File: src/rtl/alu_result_monitor.sv
// Buffers ALU {result, flag} pairs in a small FIFO with a sticky overrun flag.
// Define ALU_RESULT_MONITOR_STATS_EN to enable the ERR/OVERFLOW event counters.
module alu_result_monitor #(
    parameter int unsigned WIDTH = 4,
    parameter int unsigned DEPTH = 4
) (
    input  logic                     i_clk,
    input  logic                     i_rstn,
    input  logic                     i_valid,
    input  logic signed [WIDTH-1:0]  i_result,
    input  logic [3:0]               i_flag,
    output logic                     o_valid,
    input  logic                     i_ready,
    output logic [WIDTH-1:0]         o_result,
    output logic [3:0]               o_flag,
    output logic [$clog2(DEPTH):0]   o_level,
    output logic                     o_overrun,
    output logic [7:0]               o_err_cnt,
    output logic [7:0]               o_ovf_cnt
);

    localparam int unsigned AW = $clog2(DEPTH);
    localparam int unsigned LW = AW + 1;

    localparam logic [1:0] ST_EMPTY   = 2'd0;
    localparam logic [1:0] ST_PARTIAL = 2'd1;
    localparam logic [1:0] ST_FULL    = 2'd2;

    logic [WIDTH+3:0] mem_q [DEPTH];
    logic [AW-1:0]    wr_ptr_q, wr_ptr_d;
    logic [AW-1:0]    rd_ptr_q, rd_ptr_d;
    logic [LW-1:0]    level_q, level_d;
    logic [1:0]       state_q, state_d;
    logic             overrun_q, overrun_d;
    logic             push, pop, drop;

    assign pop  = (state_q != ST_EMPTY) && i_ready;
    assign push = i_valid && ((state_q != ST_FULL) || pop);
    assign drop = i_valid && !push;

    always_comb begin
        wr_ptr_d  = wr_ptr_q;
        rd_ptr_d  = rd_ptr_q;
        level_d   = level_q;
        overrun_d = overrun_q | drop;
        if (push) wr_ptr_d = wr_ptr_q + AW'(1);
        if (pop)  rd_ptr_d = rd_ptr_q + AW'(1);
        case ({push, pop})
            2'b10:   level_d = level_q + LW'(1);
            2'b01:   level_d = level_q - LW'(1);
            default: level_d = level_q;
        endcase
        // State is a pure function of the next occupancy.
        if (level_d == '0)
            state_d = ST_EMPTY;
        else if (level_d == LW'(DEPTH))
            state_d = ST_FULL;
        else
            state_d = ST_PARTIAL;
    end

    always_ff @(posedge i_clk) begin
        if (!i_rstn) begin
            wr_ptr_q  <= '0;
            rd_ptr_q  <= '0;
            level_q   <= '0;
            state_q   <= ST_EMPTY;
            overrun_q <= 1'b0;
        end else begin
            wr_ptr_q  <= wr_ptr_d;
            rd_ptr_q  <= rd_ptr_d;
            level_q   <= level_d;
            state_q   <= state_d;
            overrun_q <= overrun_d;
        end
    end

    // Storage needs no reset: the head is masked while EMPTY.
    always_ff @(posedge i_clk) begin
        if (push) mem_q[wr_ptr_q] <= {i_result, i_flag};
    end

    always_comb begin
        o_valid  = (state_q != ST_EMPTY);
        o_result = '0;
        o_flag   = '0;
        if (o_valid) begin
            o_result = mem_q[rd_ptr_q][WIDTH+3:4];
            o_flag   = mem_q[rd_ptr_q][3:0];
        end
    end

    assign o_level   = level_q;
    assign o_overrun = overrun_q;

`ifdef ALU_RESULT_MONITOR_STATS_EN
    logic [7:0] err_cnt_q, err_cnt_d;
    logic [7:0] ovf_cnt_q, ovf_cnt_d;

    always_comb begin
        err_cnt_d = err_cnt_q;
        ovf_cnt_d = ovf_cnt_q;
        if (push && i_flag[0] && (err_cnt_q != 8'hff)) err_cnt_d = err_cnt_q + 8'd1;
        if (push && i_flag[3] && (ovf_cnt_q != 8'hff)) ovf_cnt_d = ovf_cnt_q + 8'd1;
    end

    always_ff @(posedge i_clk) begin
        if (!i_rstn) begin
            err_cnt_q <= '0;
            ovf_cnt_q <= '0;
        end else begin
            err_cnt_q <= err_cnt_d;
            ovf_cnt_q <= ovf_cnt_d;
        end
    end

    assign o_err_cnt = err_cnt_q;
    assign o_ovf_cnt = ovf_cnt_q;
`else
    assign o_err_cnt = 8'd0;
    assign o_ovf_cnt = 8'd0;
`endif

endmodule

File: config.mk
export PLATFORM = asap7
export DESIGN_NAME = alu_result_monitor
export DESIGN_NICKNAME = d
export VERILOG_FILES = /design/src/rtl/alu_result_monitor.sv
export SDC_FILE = /design/constraint.sdc
export NUM_CORES = 1
export LEC_CHECK = 0
export BUFFER_PORTS_ARGS = -buffer_cell BUFx2_ASAP7_75t_R
export CAP_MARGIN = 10
export CORE_MARGIN = 3
export CORE_UTILIZATION = 50
export CORNER = BC
export DETAILED_ROUTE_END_ITERATION = 8
export GPL_TIMING_DRIVEN = 0
export PLACE_DENSITY = 0.77
export SLEW_MARGIN = 5
export SYNTH_ARGS = -nofsm -noshare
export SYNTH_HDL_FRONTEND = slang
export SYNTH_SLANG_ARGS = --single-unit
File: constraint.sdc
# times in ps, capacitances in fF
create_clock -name i_clk -period 230 [get_ports i_clk]
set_input_delay 46 -clock i_clk [delete_from_list [all_inputs] [get_ports i_clk]]
set_output_delay 46 -clock i_clk [all_outputs]
set_load 10 [all_outputs]
File: asap7_excerpts/config.mk
# Excerpt of asap7/config.mk
# A value set with ?= is a default, which the design's own settings replace.
export DONT_USE_CELLS          = *x1p*_ASAP7* *xp*_ASAP7*
export DONT_USE_CELLS          += SDF* ICG*
export MIN_ROUTING_LAYER       ?= M2
export MIN_CLK_ROUTING_LAYER   ?= M4
export MAX_ROUTING_LAYER       ?= M7
File: asap7_excerpts/tech.lef
# Excerpt of asap7/lef/asap7_tech_1x_201209.lef
LAYER M1
  TYPE ROUTING ;
  DIRECTION VERTICAL ;
  PITCH 0.036 ;
  WIDTH 0.018 ;
END M1
LAYER M2
  TYPE ROUTING ;
  DIRECTION HORIZONTAL ;
  WIDTH 0.018 ;
  PITCH 0.045 0.036 ;
END M2
LAYER M3
  TYPE ROUTING ;
  DIRECTION VERTICAL ;
  PITCH 0.036 ;
  WIDTH 0.018 ;
END M3
LAYER M4
  TYPE ROUTING ;
  DIRECTION HORIZONTAL ;
  PITCH 0.048 ;
  WIDTH 0.024 ;
END M4
LAYER M5
  TYPE ROUTING ;
  DIRECTION VERTICAL ;
  PITCH 0.048 ;
  WIDTH 0.024 ;
END M5
LAYER M6
  TYPE ROUTING ;
  DIRECTION HORIZONTAL ;
  PITCH 0.064 ;
  WIDTH 0.032 ;
END M6
LAYER M7
  TYPE ROUTING ;
  DIRECTION VERTICAL ;
  PITCH 0.064 ;
  WIDTH 0.032 ;
  TYPE ROUTING ;
  DIRECTION VERTICAL ;
END M7
# Excerpt of asap7/lef/asap7sc7p5t_28_R_1x_220121a.lef
SITE asap7sc7p5t
  CLASS CORE ;
  SIZE 0.054 BY 0.270 ;
END asap7sc7p5t
File: asap7_excerpts/setRC.tcl
# Excerpt of asap7/setRC.tcl
# kohm/um and fF/um, for estimates until the routed wires are extracted.
set_layer_rc -layer M2 -resistance 4.62311E-02 -capacitance 1.84542E-01
set_layer_rc -layer M3 -resistance 3.63251E-02 -capacitance 1.53955E-01
set_layer_rc -layer M4 -resistance 2.03083E-02 -capacitance 1.89434E-01
set_layer_rc -layer M5 -resistance 1.93005E-02 -capacitance 1.71593E-01
set_layer_rc -layer M6 -resistance 1.18619E-02 -capacitance 1.76146E-01
set_layer_rc -layer M7 -resistance 1.25311E-02 -capacitance 1.47030E-01
set_wire_rc -signal -resistance 3.23151E-02 -capacitance 1.73323E-01
set_wire_rc -clock -resistance 5.13971E-02 -capacitance 1.44549E-01
File: asap7_excerpts/cells.lib
/* Parts of the Liberty data used for synthesis and timing (excerpt, values as in the source).
   Cells: for some kinds of gate, the type with the most total area after synthesis (run 1). It also
   covers part of the worst setup path after layout (run 1). Delay tables are given for some arcs of
   that path, cut to the rows and columns near its slews and loads. Units and nominal conditions,
   the same in each file, are given once. Other cells, attributes and tables are omitted. */
/* asap7/lib/NLDM/asap7sc7p5t_AO_RVT_FF_nldm_211120.lib.gz */
library (asap7sc7p5t_AO_RVT_FF_nldm_211120) {
  delay_model : table_lookup;
  capacitive_load_unit (1,ff);
  leakage_power_unit : "1pW";
  time_unit : "1ps";
  voltage_unit : "1V";
  nom_temperature : 0;
  nom_voltage : 0.77;
  operating_conditions (PVT_0P77V_0C) {
    process : 1;
    temperature : 0;
    voltage : 0.77;
  }
  cell (AO21x1_ASAP7_75t_R) {
    area : 0.08748;
    leakage_power () {
      value : 82.0151;
    }
    pin (Y) {
      direction : output;
      function : "(A1 * A2) + (B)";
    }
    pin (A1) {
      direction : input;
      capacitance : 0.620008;
      rise_capacitance : 0.620008;
      fall_capacitance : 0.611597;
    }
    pin (A2) {
      direction : input;
      capacitance : 0.634173;
      rise_capacitance : 0.634173;
      fall_capacitance : 0.634001;
    }
    pin (B) {
      direction : input;
      capacitance : 0.634463;
      rise_capacitance : 0.626818;
      fall_capacitance : 0.634463;
    }
  }
}
/* asap7/lib/NLDM/asap7sc7p5t_INVBUF_RVT_FF_nldm_220122.lib.gz */
library (asap7sc7p5t_INVBUF_RVT_FF_nldm_211120) {
  lu_table_template (delay_template_7x7_x1) {
    variable_1 : input_net_transition;
    variable_2 : total_output_net_capacitance;
  }
  cell (BUFx6f_ASAP7_75t_R) {
    area : 0.1458;
    pin (Y) {
      direction : output;
      function : "A";
      timing () {
        related_pin : "A";
        timing_sense : positive_unate;
        timing_type : combinational;
        cell_rise (delay_template_7x7_x1) {
          index_1 ("10, 20, 40");
          index_2 ("5.76, 11.52");
          values ( \
            "14.4453, 17.3573", \
            "17.0001, 19.9247", \
            "20.5212, 23.5191" \
          );
        }
      }
    }
    pin (A) {
      direction : input;
      capacitance : 1.33316;
      rise_capacitance : 1.33316;
      fall_capacitance : 1.32962;
    }
  }
}
/* asap7/lib/NLDM/asap7sc7p5t_OA_RVT_FF_nldm_211120.lib.gz */
library (asap7sc7p5t_OA_RVT_FF_nldm_211120) {
  lu_table_template (delay_template_7x7_x1) {
    variable_1 : input_net_transition;
    variable_2 : total_output_net_capacitance;
  }
  cell (OA21x2_ASAP7_75t_R) {
    area : 0.10206;
    pin (Y) {
      direction : output;
      function : "(A1 * B) + (A2 * B)";
      timing () {
        related_pin : "A2";
        timing_sense : positive_unate;
        timing_type : combinational;
        cell_fall (delay_template_7x7_x1) {
          index_1 ("5, 10, 20");
          index_2 ("1.44, 2.88");
          values ( \
            "16.8908, 19.3758", \
            "18.2879, 20.7219", \
            "21.2878, 23.7336" \
          );
        }
      }
    }
    pin (A1) {
      direction : input;
      capacitance : 0.618357;
      rise_capacitance : 0.61012;
      fall_capacitance : 0.618357;
    }
    pin (A2) {
      direction : input;
      capacitance : 0.64849;
      rise_capacitance : 0.64849;
      fall_capacitance : 0.648421;
    }
    pin (B) {
      direction : input;
      capacitance : 0.636321;
      rise_capacitance : 0.636321;
      fall_capacitance : 0.629252;
    }
  }
}
/* asap7/lib/NLDM/asap7sc7p5t_SIMPLE_RVT_FF_nldm_211120.lib.gz */
library (asap7sc7p5t_SIMPLE_RVT_FF_nldm_250407) {
  lu_table_template (delay_template_7x7) {
    variable_1 : input_net_transition;
    variable_2 : total_output_net_capacitance;
  }
  cell (NAND2x1_ASAP7_75t_R) {
    area : 0.08748;
    pin (Y) {
      direction : output;
      function : "(!A) + (!B)";
      timing () {
        related_pin : "B";
        timing_sense : negative_unate;
        timing_type : combinational;
        cell_fall (delay_template_7x7) {
          index_1 ("5, 10, 20");
          index_2 ("0.72, 1.44");
          values ( \
            "5.07962, 6.60964", \
            "6.2146, 8.04685", \
            "7.52647, 9.95867" \
          );
        }
      }
    }
    pin (A) {
      direction : input;
      capacitance : 1.07898;
      rise_capacitance : 1.07898;
      fall_capacitance : 1.04531;
    }
    pin (B) {
      direction : input;
      capacitance : 1.08055;
      rise_capacitance : 1.07894;
      fall_capacitance : 1.08055;
    }
  }
  cell (NOR2x1_ASAP7_75t_R) {
    area : 0.08748;
    cell_leakage_power : 45.8729;
    leakage_power () {
      value : 45.8729;
    }
    pin (Y) {
      direction : output;
      function : "(!A * !B)";
    }
    pin (A) {
      direction : input;
      capacitance : 1.08944;
      rise_capacitance : 1.05275;
      fall_capacitance : 1.08944;
    }
    pin (B) {
      direction : input;
      capacitance : 1.10419;
      rise_capacitance : 1.10419;
      fall_capacitance : 1.10223;
    }
  }
}
/* asap7/lib/NLDM/asap7sc7p5t_SEQ_RVT_FF_nldm_220123.lib */
library (asap7sc7p5t_SEQ_RVT_FF_nldm_220123) {
  lu_table_template (delay_template_7x7) {
    variable_1 : input_net_transition;
    variable_2 : total_output_net_capacitance;
  }
  cell (DFFHQNx1_ASAP7_75t_R) {
    area : 0.2916;
    leakage_power () {
      value : 150.698;
    }
    pin (QN) {
      direction : output;
      function : "IQN";
    }
    pin (CLK) {
      direction : input;
      capacitance : 0.52201;
      rise_capacitance : 0.517449;
      fall_capacitance : 0.52201;
    }
    pin (D) {
      direction : input;
      capacitance : 0.62135;
      rise_capacitance : 0.62135;
      fall_capacitance : 0.619256;
    }
    ff (IQN,IQNN) {
      clocked_on : "CLK";
      next_state : "!D";
    }
  }
  cell (DFFHQNx2_ASAP7_75t_R) {
    area : 0.30618;
    pin (QN) {
      direction : output;
      function : "IQN";
      timing () {
        related_pin : "CLK";
        timing_sense : non_unate;
        timing_type : rising_edge;
        cell_rise (delay_template_7x7) {
          index_1 ("10, 20, 40");
          index_2 ("5.76, 11.52, 23.04");
          values ( \
            "50.9558, 60.8703, 77.5924", \
            "53.5183, 63.422, 80.1542", \
            "57.2802, 67.1841, 83.9162" \
          );
        }
      }
    }
    pin (CLK) {
      direction : input;
      capacitance : 0.521959;
      rise_capacitance : 0.517415;
      fall_capacitance : 0.521959;
    }
    pin (D) {
      direction : input;
      capacitance : 0.621553;
      rise_capacitance : 0.621553;
      fall_capacitance : 0.619432;
    }
    ff (IQN,IQNN) {
      clocked_on : "CLK";
      next_state : "!D";
    }
  }
}
# Cells and area after synthesis (run 1), for the excerpt's cell types

Cells by type:

| cell             | number | area (sq um) |
|---|---|---|
| DFFHQNx1         | 44     | 12.830 |
| NOR2x1           | 34     | 2.974 |
| AO21x1           | 27     | 2.362 |
| OA21x2           | 17     | 1.735 |
| NAND2x1          | 17     | 1.487 |
| BUFx6f           | 6      | 0.875 |
| other types (24) | 123    | 11.693 |
| total            | 268    | 33.957 |

# Cell delays on the worst setup path of the routed design (run 1)

Extracted parasitics: loads include the wires, and delays are computed at the effective capacitance, not at the whole load.

Path type: register to output
Clock arrival at the launching flip-flop: 39.4 ps

Arc by arc:

| cell     | timing arc | edges        | input wire delay (ps) | input transition (ps) | load capacitance (fF) | cell delay (ps) | output arrival (ps) |
|---|---|---|---|---|---|---|---|
| DFFHQNx2 | CLK -> QN  | rise -> rise | 0.0                   | 27.9                  | 7.89                  | 58.1            | 97.5 |
| BUFx6f   | A -> Y     | rise -> rise | 1.2                   | 37.0                  | 6.51                  | 19.9            | 118.6 |
| NAND2x1  | B -> Y     | rise -> fall | 1.5                   | 12.1                  | 0.64                  | 6.3             | 126.3 |
| OA211x2  | B -> Y     | fall -> fall | 0.1                   | 7.9                   | 0.72                  | 25.0            | 151.4 |
| OA21x2   | A2 -> Y    | fall -> fall | 0.1                   | 9.4                   | 1.45                  | 18.1            | 169.6 |
| BUFx6f   | A -> Y     | fall -> fall | 0.1                   | 8.1                   | 10.37                 | 15.5            | 185.1 |

Data arrival time: 187.0 ps
Data required time: 184.0 ps
Slack: -3.0 ps

==> results of run 1 <==
## kinds of logic (layout without fill, tap and decap cells)
group / count (synthesis) / in the layout / share of synthesized area, %
simple gates: 82 / 82 / 23.10
compound gates: 73 / 73 / 21.90
flops: 44 / 44 / 37.78
xor+xnor: 4 / 4 / 1.889
other cells: 1 / 16 / 0.1288
buf+inv: 64 / 99 / 15.20
## how the worst min path moves through the flow
stage,to,slack (ps)
floorplan,o_level[1],46
global placement,o_overrun,46
detailed placement,o_overrun,47
CTS,mem_q[1][5],19
global route,mem_q[3][2],17
finish,mem_q[3][2],19
## what timing repair did
item                       4_1_cts  5_1_grt
setup buffers                    3        0
setup endpoints to repair        8        8
cloned                           2        0
resized for setup               38        0
hold buffers                     0        0
pin swaps                        4        3
## registers in the layout, summed over array words and instances, names as in the netlist, named ones only
register   count
rd_ptr_q       2
mem_q         32
state_q        2
wr_ptr_q       2
o_level        3
o_overrun      1
## report_power, final
part | switching, mW | leakage, nW | internal (mW)
Clock | 0.0946 | 0.538 | 0.0670
Sequential | 0.0599 | 6.94 | 0.418
Combinational | 0.213 | 19.1 | 0.215
## layout make-up
class | count | area, um^2
fill | 359 | 24.32
buffer | 35 | 4.024
timing repair buffer | 27 | 2.683
tie | 16 | 0.6998
inverter | 29 | 1.327
clock buffer | 7 | 0.6707
sequential | 44 | 12.86
tap | 58 | 1.691
clock inverter | 1 | 0.07290
multi-input combinational | 159 | 15.92
## synth_stat cells (all sizes together)
library cell  count
DFFHQN           44
XNOR2             2
NOR3              5
AOI21             2
INV              29
XOR2              2
AO21             34
BUF              35
OAI21             1
AND4              7
NOR2             37
OR3               3
TIELO             1
AND2              3
AND3              9
OA21             17
AOI211            1
OA211            17
OR2               1
NAND2            17
AO32              1
## worst max-delay path: cells and delay by family (launching register included)
family                 cells  cell delay (ps)
buffers and inverters      2               35
DFF                        1               58
and+or+nand+nor            1                6
AOI/OAI and AO/OA          2               43
## metrics by stage
stage	TNS, ps	cells	hold slack, ps	util [%]
final	-17.43	376	19.47	62.16
after global routing	-68.30	376	17.01	62.16
after global placement	0	363	46.38	58.98
after floorplan	0	283	46.23	-
after detailed placement	0	363	46.75	58.98
after CTS	-22.62	376	19.09	62.16
## routing by layer
layer  vias to the layer above  share of wire [%]  global-route usage (%)
M1                         944                  -                       -
M2                        1151                 38                   8.594
M3                         107                 48                   7.666
M4                          29                 11                   2.095
M5                           0                3.3                   1.105
M6                           0                  0                       0
M7                           -                  0                       0
==> results_dict.tcl, run 1 <==
set metrics [dict create \
    status "complete, but fails checks" \
    violations "negative setup slack" \
    hp-start "i_flag[2]" \
    via_per_inst 5.934 \
    yosys_warnings 1 \
    fin_worst_skew_ps 3.811 \
    r2r_setup_slack_ps 49 \
    finalInstanceArea_um2 39.95 \
    endpoint "o_flag[0]" \
    finalSetupViolations 8 \
    h-tree-depth 2 \
    clock-root-buffer "BUFx2" \
    power_mw 1.068 \
    grt_pass1_wl_um 1031 \
    required_ps 184 \
    layout_commonest_cell "DFFHQNx1" \
    tightest_slew_ps 40.06 \
    crit_type "flip-flop to output pin" \
    dr.pass1.iters 4 \
    vias 2231 \
    drive_above_1_share_pct 39.94 \
    grtUsageTotal_pct 3.997 \
    drt_iter0_markers 46 \
    synth.top_cell.area_share_pct 37.78 \
    num_io_pins 41 \
    cts_buffers 5 \
    wirelength_um 663 \
    leakage_nw 26.59 \
    clk_pin_slew_worst_paths_ps 30 \
    relSlewSlack_pct 87.48 \
    fin_crit_sh_pct 101.3 \
    grt_pass1_vias 2098 \
    fp.dieH_um 14.24 \
    start_util_pct 52.84 \
    cp_max_fo 7 \
    power_density_nw_per_um2 26720 \
    synth_cell_types 30 \
    wl_m2_um 253 \
    io_buffers 22 \
    syn_inst 268 \
    synth-seq-area-share_pct 37.78 \
    yosys-top-cells-area "DFFHQNx1, NOR2x1, AO21x1" \
    cts_tree "done" \
    setup.worst_path.end_class "output pin" \
    maxSlewViolCount 0 \
    gp_congestion 0.5269 \
    crit_slowest_cell "DFFHQNx2" \
    chipWidth_um 14.24 \
    rsz0062_at_grt "true" \
    final_cell_mix "DFFHQNx1, BUFx2, NOR2x1" \
    design.final.nets 329 \
    dp_slack_ps 23.62 \
    area_growth_pct 17.65 \
    n_antenna_cell 0 \
    max_cap_viol_count 0 \
    hp-class "input port to flip-flop" \
    r2r_end "mem_q[2][7]" \
    row_count 29 \
    period_needed_ps 233.0 \
    worstPathCellList "BUFx6f > NAND2x1 > OA211x2 > OA21x2 > BUFx6f" \
    synth_top_area_cell "DFFHQNx1" \
    clock_latency_ps 41 \
    finalHoldViolations 0 \
    fmax_ghz 4.291 \
    synth_area_per_cell_um2 0.1267 \
    wl_per_cell_um 1.763 \
    dpl_cell_area_um2 37.91 \
    dp.final_hpwl_um 492.7 \
    fin_ws_ps -3.034 \
    hold_depth 2 \
    antenna_left 0 \
    clock_path_buffers 2 \
    core_area_um2 64.27 \
    drcViolationCount 0 \
    cts_sinks 44 \
    dieArea_um2 202.8 \
    reg2reg_from "state_q[0]" \
    cp_common_cell "BUFx6f" \
    vdd_drop_max_mv 4.625 \
    ys_ff_latch 44 \
    syn-cell-area_um2 33.96 \
    wl_m3_um 316 \
    grt.overflow.total 0 \
    max_stage_delay_ps 58 \
    reg2regPathDepth 8 \
    startpoint_type "flip-flop" \
    grt_max_degree 14 \
    worst_ep_arrival_time_ps 187 \
    wl_m4_um 70 \
]
No activity file was read; power rests on OpenSTA's default activity.
==> run 2, diff against run 1 <==
- MAX_ROUTING_LAYER: not set -> M5
==> run 2 against run 1 <==
Net effect:
- the run still ends with negative setup slack unresolved
- fmax is 0.19% lower
- die area did not move
- critical path depth stayed put
- clock-buffer cell count unchanged
- power about the same
- wire length fell by 0.15%
- sequential share of layout area did not move
- cell area stayed put
- sequential cell count stayed put
- worst hold slack lost 0.17 ps
- clock skew shrank 0.12 ps
- critical path type unchanged
==> results_dict.tcl, run 2 (synthesis gave the netlist of run 1 again) <==
set metrics [dict create \
    status "complete, but fails checks" \
    violations "negative setup slack" \
    tns_ps -20.37 \
    period_needed_ps 233.5 \
    layout_commonest_cell "DFFHQNx1" \
    hp-class "input port to flip-flop" \
    placed_cells 363 \
    cp_max_fo 7 \
    core_area_um2 64.27 \
    relSlewSlack_pct 87.56 \
    design.final.nets 329 \
    finalInstanceArea_um2 39.95 \
    largest_reg_flops 32 \
    num_io_pins 41 \
    power_density_nw_per_um2 26720 \
    row_count 29 \
    drive_above_1_share_pct 39.94 \
    clock-root-buffer "BUFx2" \
    whs_endpoint "mem_q[3][2]" \
    n_antenna_cell 0 \
    dp.final_hpwl_um 492.7 \
    crit_type "flip-flop to output pin" \
    dpl_cell_area_um2 37.91 \
    fin_crit_sh_pct 101.5 \
    required_ps 184 \
    finalSetupViolations 8 \
    h-tree-depth 2 \
    grt_pass1_vias 2087 \
    fmax_ghz 4.283 \
    chipWidth_um 14.24 \
    startpoint_type "flip-flop" \
    top_register "mem_q" \
    fp.dieH_um 14.24 \
    finalHoldViolations 0 \
    r2r_setup_slack_ps 49 \
    wl_per_cell_um 1.761 \
    start_util_pct 52.84 \
    final_cells 376 \
    clock_latency_ps 41 \
    drt_iter0_markers 53 \
    r2r_end "mem_q[2][7]" \
    drcViolationCount 0 \
    ctsHoldBuffers 0 \
    tightest_slew_ps 39.82 \
    reg2regPathDepth 8 \
    grt_pass1_wl_um 1037 \
    rsz0062_at_grt "true" \
    grtUsageTotal_pct 5.221 \
    dp_slack_ps 23.57 \
    multi_input_area_um2 15.92 \
    clock_path_buffers 2 \
    cts_buffers 5 \
    area_growth_pct 17.65 \
    fin_worst_skew_ps 3.688 \
    fin_ws_ps -3.476 \
    max_cap_viol_count 0 \
    wirelength_um 662 \
    antenna_left 0 \
    grt.overflow.total 0 \
    gp_congestion 0.5690 \
    worst_ep_arrival_time_ps 187 \
    hold_depth 2 \
    grt_max_degree 14 \
    cts_tree "done" \
    via_per_inst 5.949 \
    setup.worst_path.end_class "output pin" \
    ff_latch_area_um2 12.86 \
    vias 2237 \
    io_buffers 22 \
    cts_sinks 44 \
    leakage_nw 26.59 \
    final_cell_mix "DFFHQNx1, BUFx2, NOR2x1" \
    maxSlewViolCount 0 \
    hp-start "i_flag[2]" \
    vdd_drop_max_mv 4.624 \
    dr.pass1.iters 4 \
    clk_pin_slew_worst_paths_ps 30 \
    reg2reg_from "state_q[0]" \
    dieArea_um2 202.8 \
    fillers 359 \
]
run 2: metal layers:
layer | part of all wire (%) | global-route usage [%] | vias to the layer above | wire length (um)
M5 | 3.2 | 1.105 | 0 | 21
M1 | - | - | 944 | -
M3 | 47 | 7.546 | 132 | 312
M4 | 11 | 1.996 | 30 | 75
M7 | 0 | - | - | 0
M6 | 0 | - | 0 | 0
M2 | 38 | 8.905 | 1131 | 253
run 2: cell type report:
cell class,count,area share [%]
Buffer,35,10.07
Clock buffer,7,1.679
Clock inverter,1,0.1825
Inverter,29,3.321
Multi-Input combinational cell,159,39.85
Sequential cell,44,32.19
Tap cell,58,4.234
Tie cell,16,1.752
Timing Repair Buffer,27,6.715
run 2: worst max path at each step:
| stage | startpoint | to | slack (ps) | cells after the start |
|---|---|---|---|---|
| CTS | flip-flop | o_result[0] | -4 | 5 |
| floorplan | flip-flop | o_flag[0] | 44 | 4 |
| global route | flip-flop | o_result[0] | -9 | 5 |
| global placement | flip-flop | o_result[0] | 24 | 4 |
| finish | flip-flop | o_result[0] | -3 | 5 |
| detailed placement | flip-flop | o_result[0] | 24 | 5 |
run 2: power by group:
| part | switching, mW | total [mW] | internal, mW |
|---|---|---|---|
| registers | 0.0599 | 0.478 | 0.418 |
| clock network | 0.0947 | 0.162 | 0.0670 |
| logic | 0.213 | 0.428 | 0.215 |
run 2: critical path: stages, from the launching register on:
cell      delay, ps
DFFHQNx2         58
BUFx6f           20
NAND2x1           6
OA211x2          25
OA21x2           19
BUFx6f           16
run 2: stage by stage:
step	hold slack [ps]	total power, mW	utilization, %
after floorplan	46.23	0.8464	-
after global placement	46.38	0.8911	58.98
after detailed placement	46.75	0.8948	58.98
after CTS	19.07	1.069	62.16
after global routing	17.03	1.100	62.16
final	19.30	1.067	62.16
run 2: repair_timing:
item | CTS | global route
gates resized for setup | 38 | 0
setup buffers | 3 | 0
pin swaps | 4 | 3
setup endpoints to repair | 8 | 8
cloned | 2 | 0
==> run 3, diff against run 2 <==
- CTS_BUF_LIST: not set -> BUFx16f_ASAP7_75t_R
==> run 3 against run 2 <==
Net effect:
- sequential cell count unchanged
- non-clock buffer count decreased by 3
- the run now ends clean
- via count increased by 0.54%
- critical path type unchanged
- clock-buffer cell count decreased by 2
- critical endpoint is now o_flag[2]
- largest power group unchanged
- core utilization increased by 0.16 points
- critical path depth unchanged
- sequential share of layout area decreased by 0.082 points
- register-to-register slack improved by 2 ps
- combinational power decreased by 4%
- power increased by 14%
- sequential power increased by 1%
==> results_dict.tcl, run 3 (synthesis gave the netlist of run 1 again) <==
set metrics [dict create \
    drive_above_1_share_pct 39.37 \
    fin_worst_skew_ps 1.862 \
    final_cell_mix "DFFHQNx1, BUFx2, NOR2x1" \
    fmax_ghz 4.434 \
    drt_iter0_markers 64 \
    power_density_nw_per_um2 30260 \
    ctsHoldBuffers 0 \
    setup.worst_path.end_class "output pin" \
    grt_pass1_vias 2056 \
    dpl_cell_area_um2 37.91 \
    maxSlewViolCount 0 \
    hold_depth 2 \
    h-tree-depth 2 \
    multi_input_area_um2 15.92 \
    grt.overflow.total 0 \
    clk_pin_slew_worst_paths_ps 9 \
    r2r_end "mem_q[1][7]" \
    vias 2249 \
    utilization_pct 62.32 \
    vdd_drop_max_mv 7.388 \
    reg2regPathDepth 8 \
    drcViolationCount 0 \
    fillers 372 \
    max_stage_delay_ps 48 \
    crit_type "flip-flop to output pin" \
    chipWidth_um 14.24 \
    dp.final_hpwl_um 492.7 \
    power_mw 1.212 \
    fp.dieH_um 14.24 \
    tightest_slew_ps 39.83 \
    required_ps 184 \
    status "finished clean" \
    gp_congestion 0.5690 \
    cts_sinks 44 \
    start_util_pct 52.84 \
    rsz0062_at_grt "false" \
    placed_cells 363 \
    num_io_pins 41 \
    hp-start "i_flag[2]" \
    design.final.nets 326 \
    hold_ws_ps 31.79 \
    grt_max_degree 14 \
    wl_per_cell_um 1.777 \
    antenna_left 0 \
    clock-root-buffer "BUFx16f" \
    reg2reg_from "state_q[0]" \
    leakage_nw 26.22 \
    worst_ep_arrival_time_ps 180 \
    clock_latency_ps 32 \
    dieArea_um2 202.8 \
    cts_tree "done" \
    tns_ps 0 \
    area_growth_pct 17.95 \
    via_per_inst 6.029 \
    n_antenna_cell 0 \
    layout_commonest_cell "DFFHQNx1" \
    fin_ws_ps 4.487 \
    row_count 29 \
    final_cells 373 \
    hp-class "input port to flip-flop" \
    finalInstanceArea_um2 40.05 \
    grt_pass1_wl_um 1015 \
    whs_endpoint "mem_q[3][2]" \
    crit_slowest_cell "DFFHQNx2" \
    io_buffers 22 \
    dp_slack_ps 23.57 \
    relSlewSlack_pct 87.55 \
    wirelength_um 663 \
    top_register "mem_q" \
    ff_latch_area_um2 12.86 \
    r2r_setup_slack_ps 51 \
    period_needed_ps 225.5 \
    worstPathCellList "BUFx4f > NAND2x1 > OA211x2 > OA21x2 > BUFx2" \
    cp_max_fo 10 \
    clock_path_buffers 2 \
    fin_crit_sh_pct 98.05 \
    dr.pass1.iters 2 \
    max_cap_viol_count 0 \
    core_area_um2 64.27 \
    grtUsageTotal_pct 5.132 \
    largest_reg_flops 32 \
    finalSetupViolations 0 \
    cts_buffers 5 \
    finalHoldViolations 0 \
    startpoint_type "flip-flop" \
]
run 3: changes by cell type in the layout (fill, tap and decap cells not counted):
cell / previous run / this run
INVx2: 0 / 2
BUFx2: 38 / 39
BUFx16f: 0 / 5
BUFx12: 1 / 0
BUFx6f: 17 / 7
run 3: worst max-delay path by stage:
stage               from           to  slack (ps)  depth (start not counted)
3_3_place_gp   flip-flop  o_result[0]          24                          4
6_report       flip-flop    o_flag[2]           4                          5
2_1_floorplan  flip-flop    o_flag[0]          44                          4
4_1_cts        flip-flop  o_result[0]           1                          5
5_1_grt        flip-flop    o_flag[0]           1                          5
3_5_place_dp   flip-flop  o_result[0]          24                          5
run 3: cell type report:
class | instances | area share, %
Buffer | 35 | 9.902
Sequential cell | 44 | 32.11
Timing Repair Buffer | 24 | 4.478
Multi-Input combinational cell | 159 | 39.75
Clock inverter | 3 | 0.4368
Tie cell | 16 | 1.747
Tap cell | 58 | 4.223
Clock buffer | 5 | 4.004
Inverter | 29 | 3.349
run 3: critical path: cells and delay by family, from the launching register on:
kind | cells | cell delay, ps
compound gates | 2 | 42
simple gates | 1 | 7
buf+inv | 2 | 47
flops | 1 | 48
run 3: routing by layer:
layer | global-route usage (%) | vias up | routed length, um
M3 | 7.486 | 113 | 310
M2 | 8.681 | 1168 | 255
M5 | 1.085 | 0 | 26
M1 | - | 938 | -
M7 | - | - | 0
M6 | - | 0 | 0
M4 | 1.957 | 30 | 71
run 3: where the power goes:
group	total [mW]	internal, mW	switching, mW	leakage, nW
Clock	0.319	0.202	0.117	1.73
Combinational	0.409	0.199	0.209	17.6
Sequential	0.484	0.423	0.0612	6.94
run 3: repair_timing:
action                                 in CTS  in global routing
setup endpoints to repair                   8                  8
gates resized for setup                     8                  2
setup buffers                               0                  2
endpoints found under the hold margin       0                  0
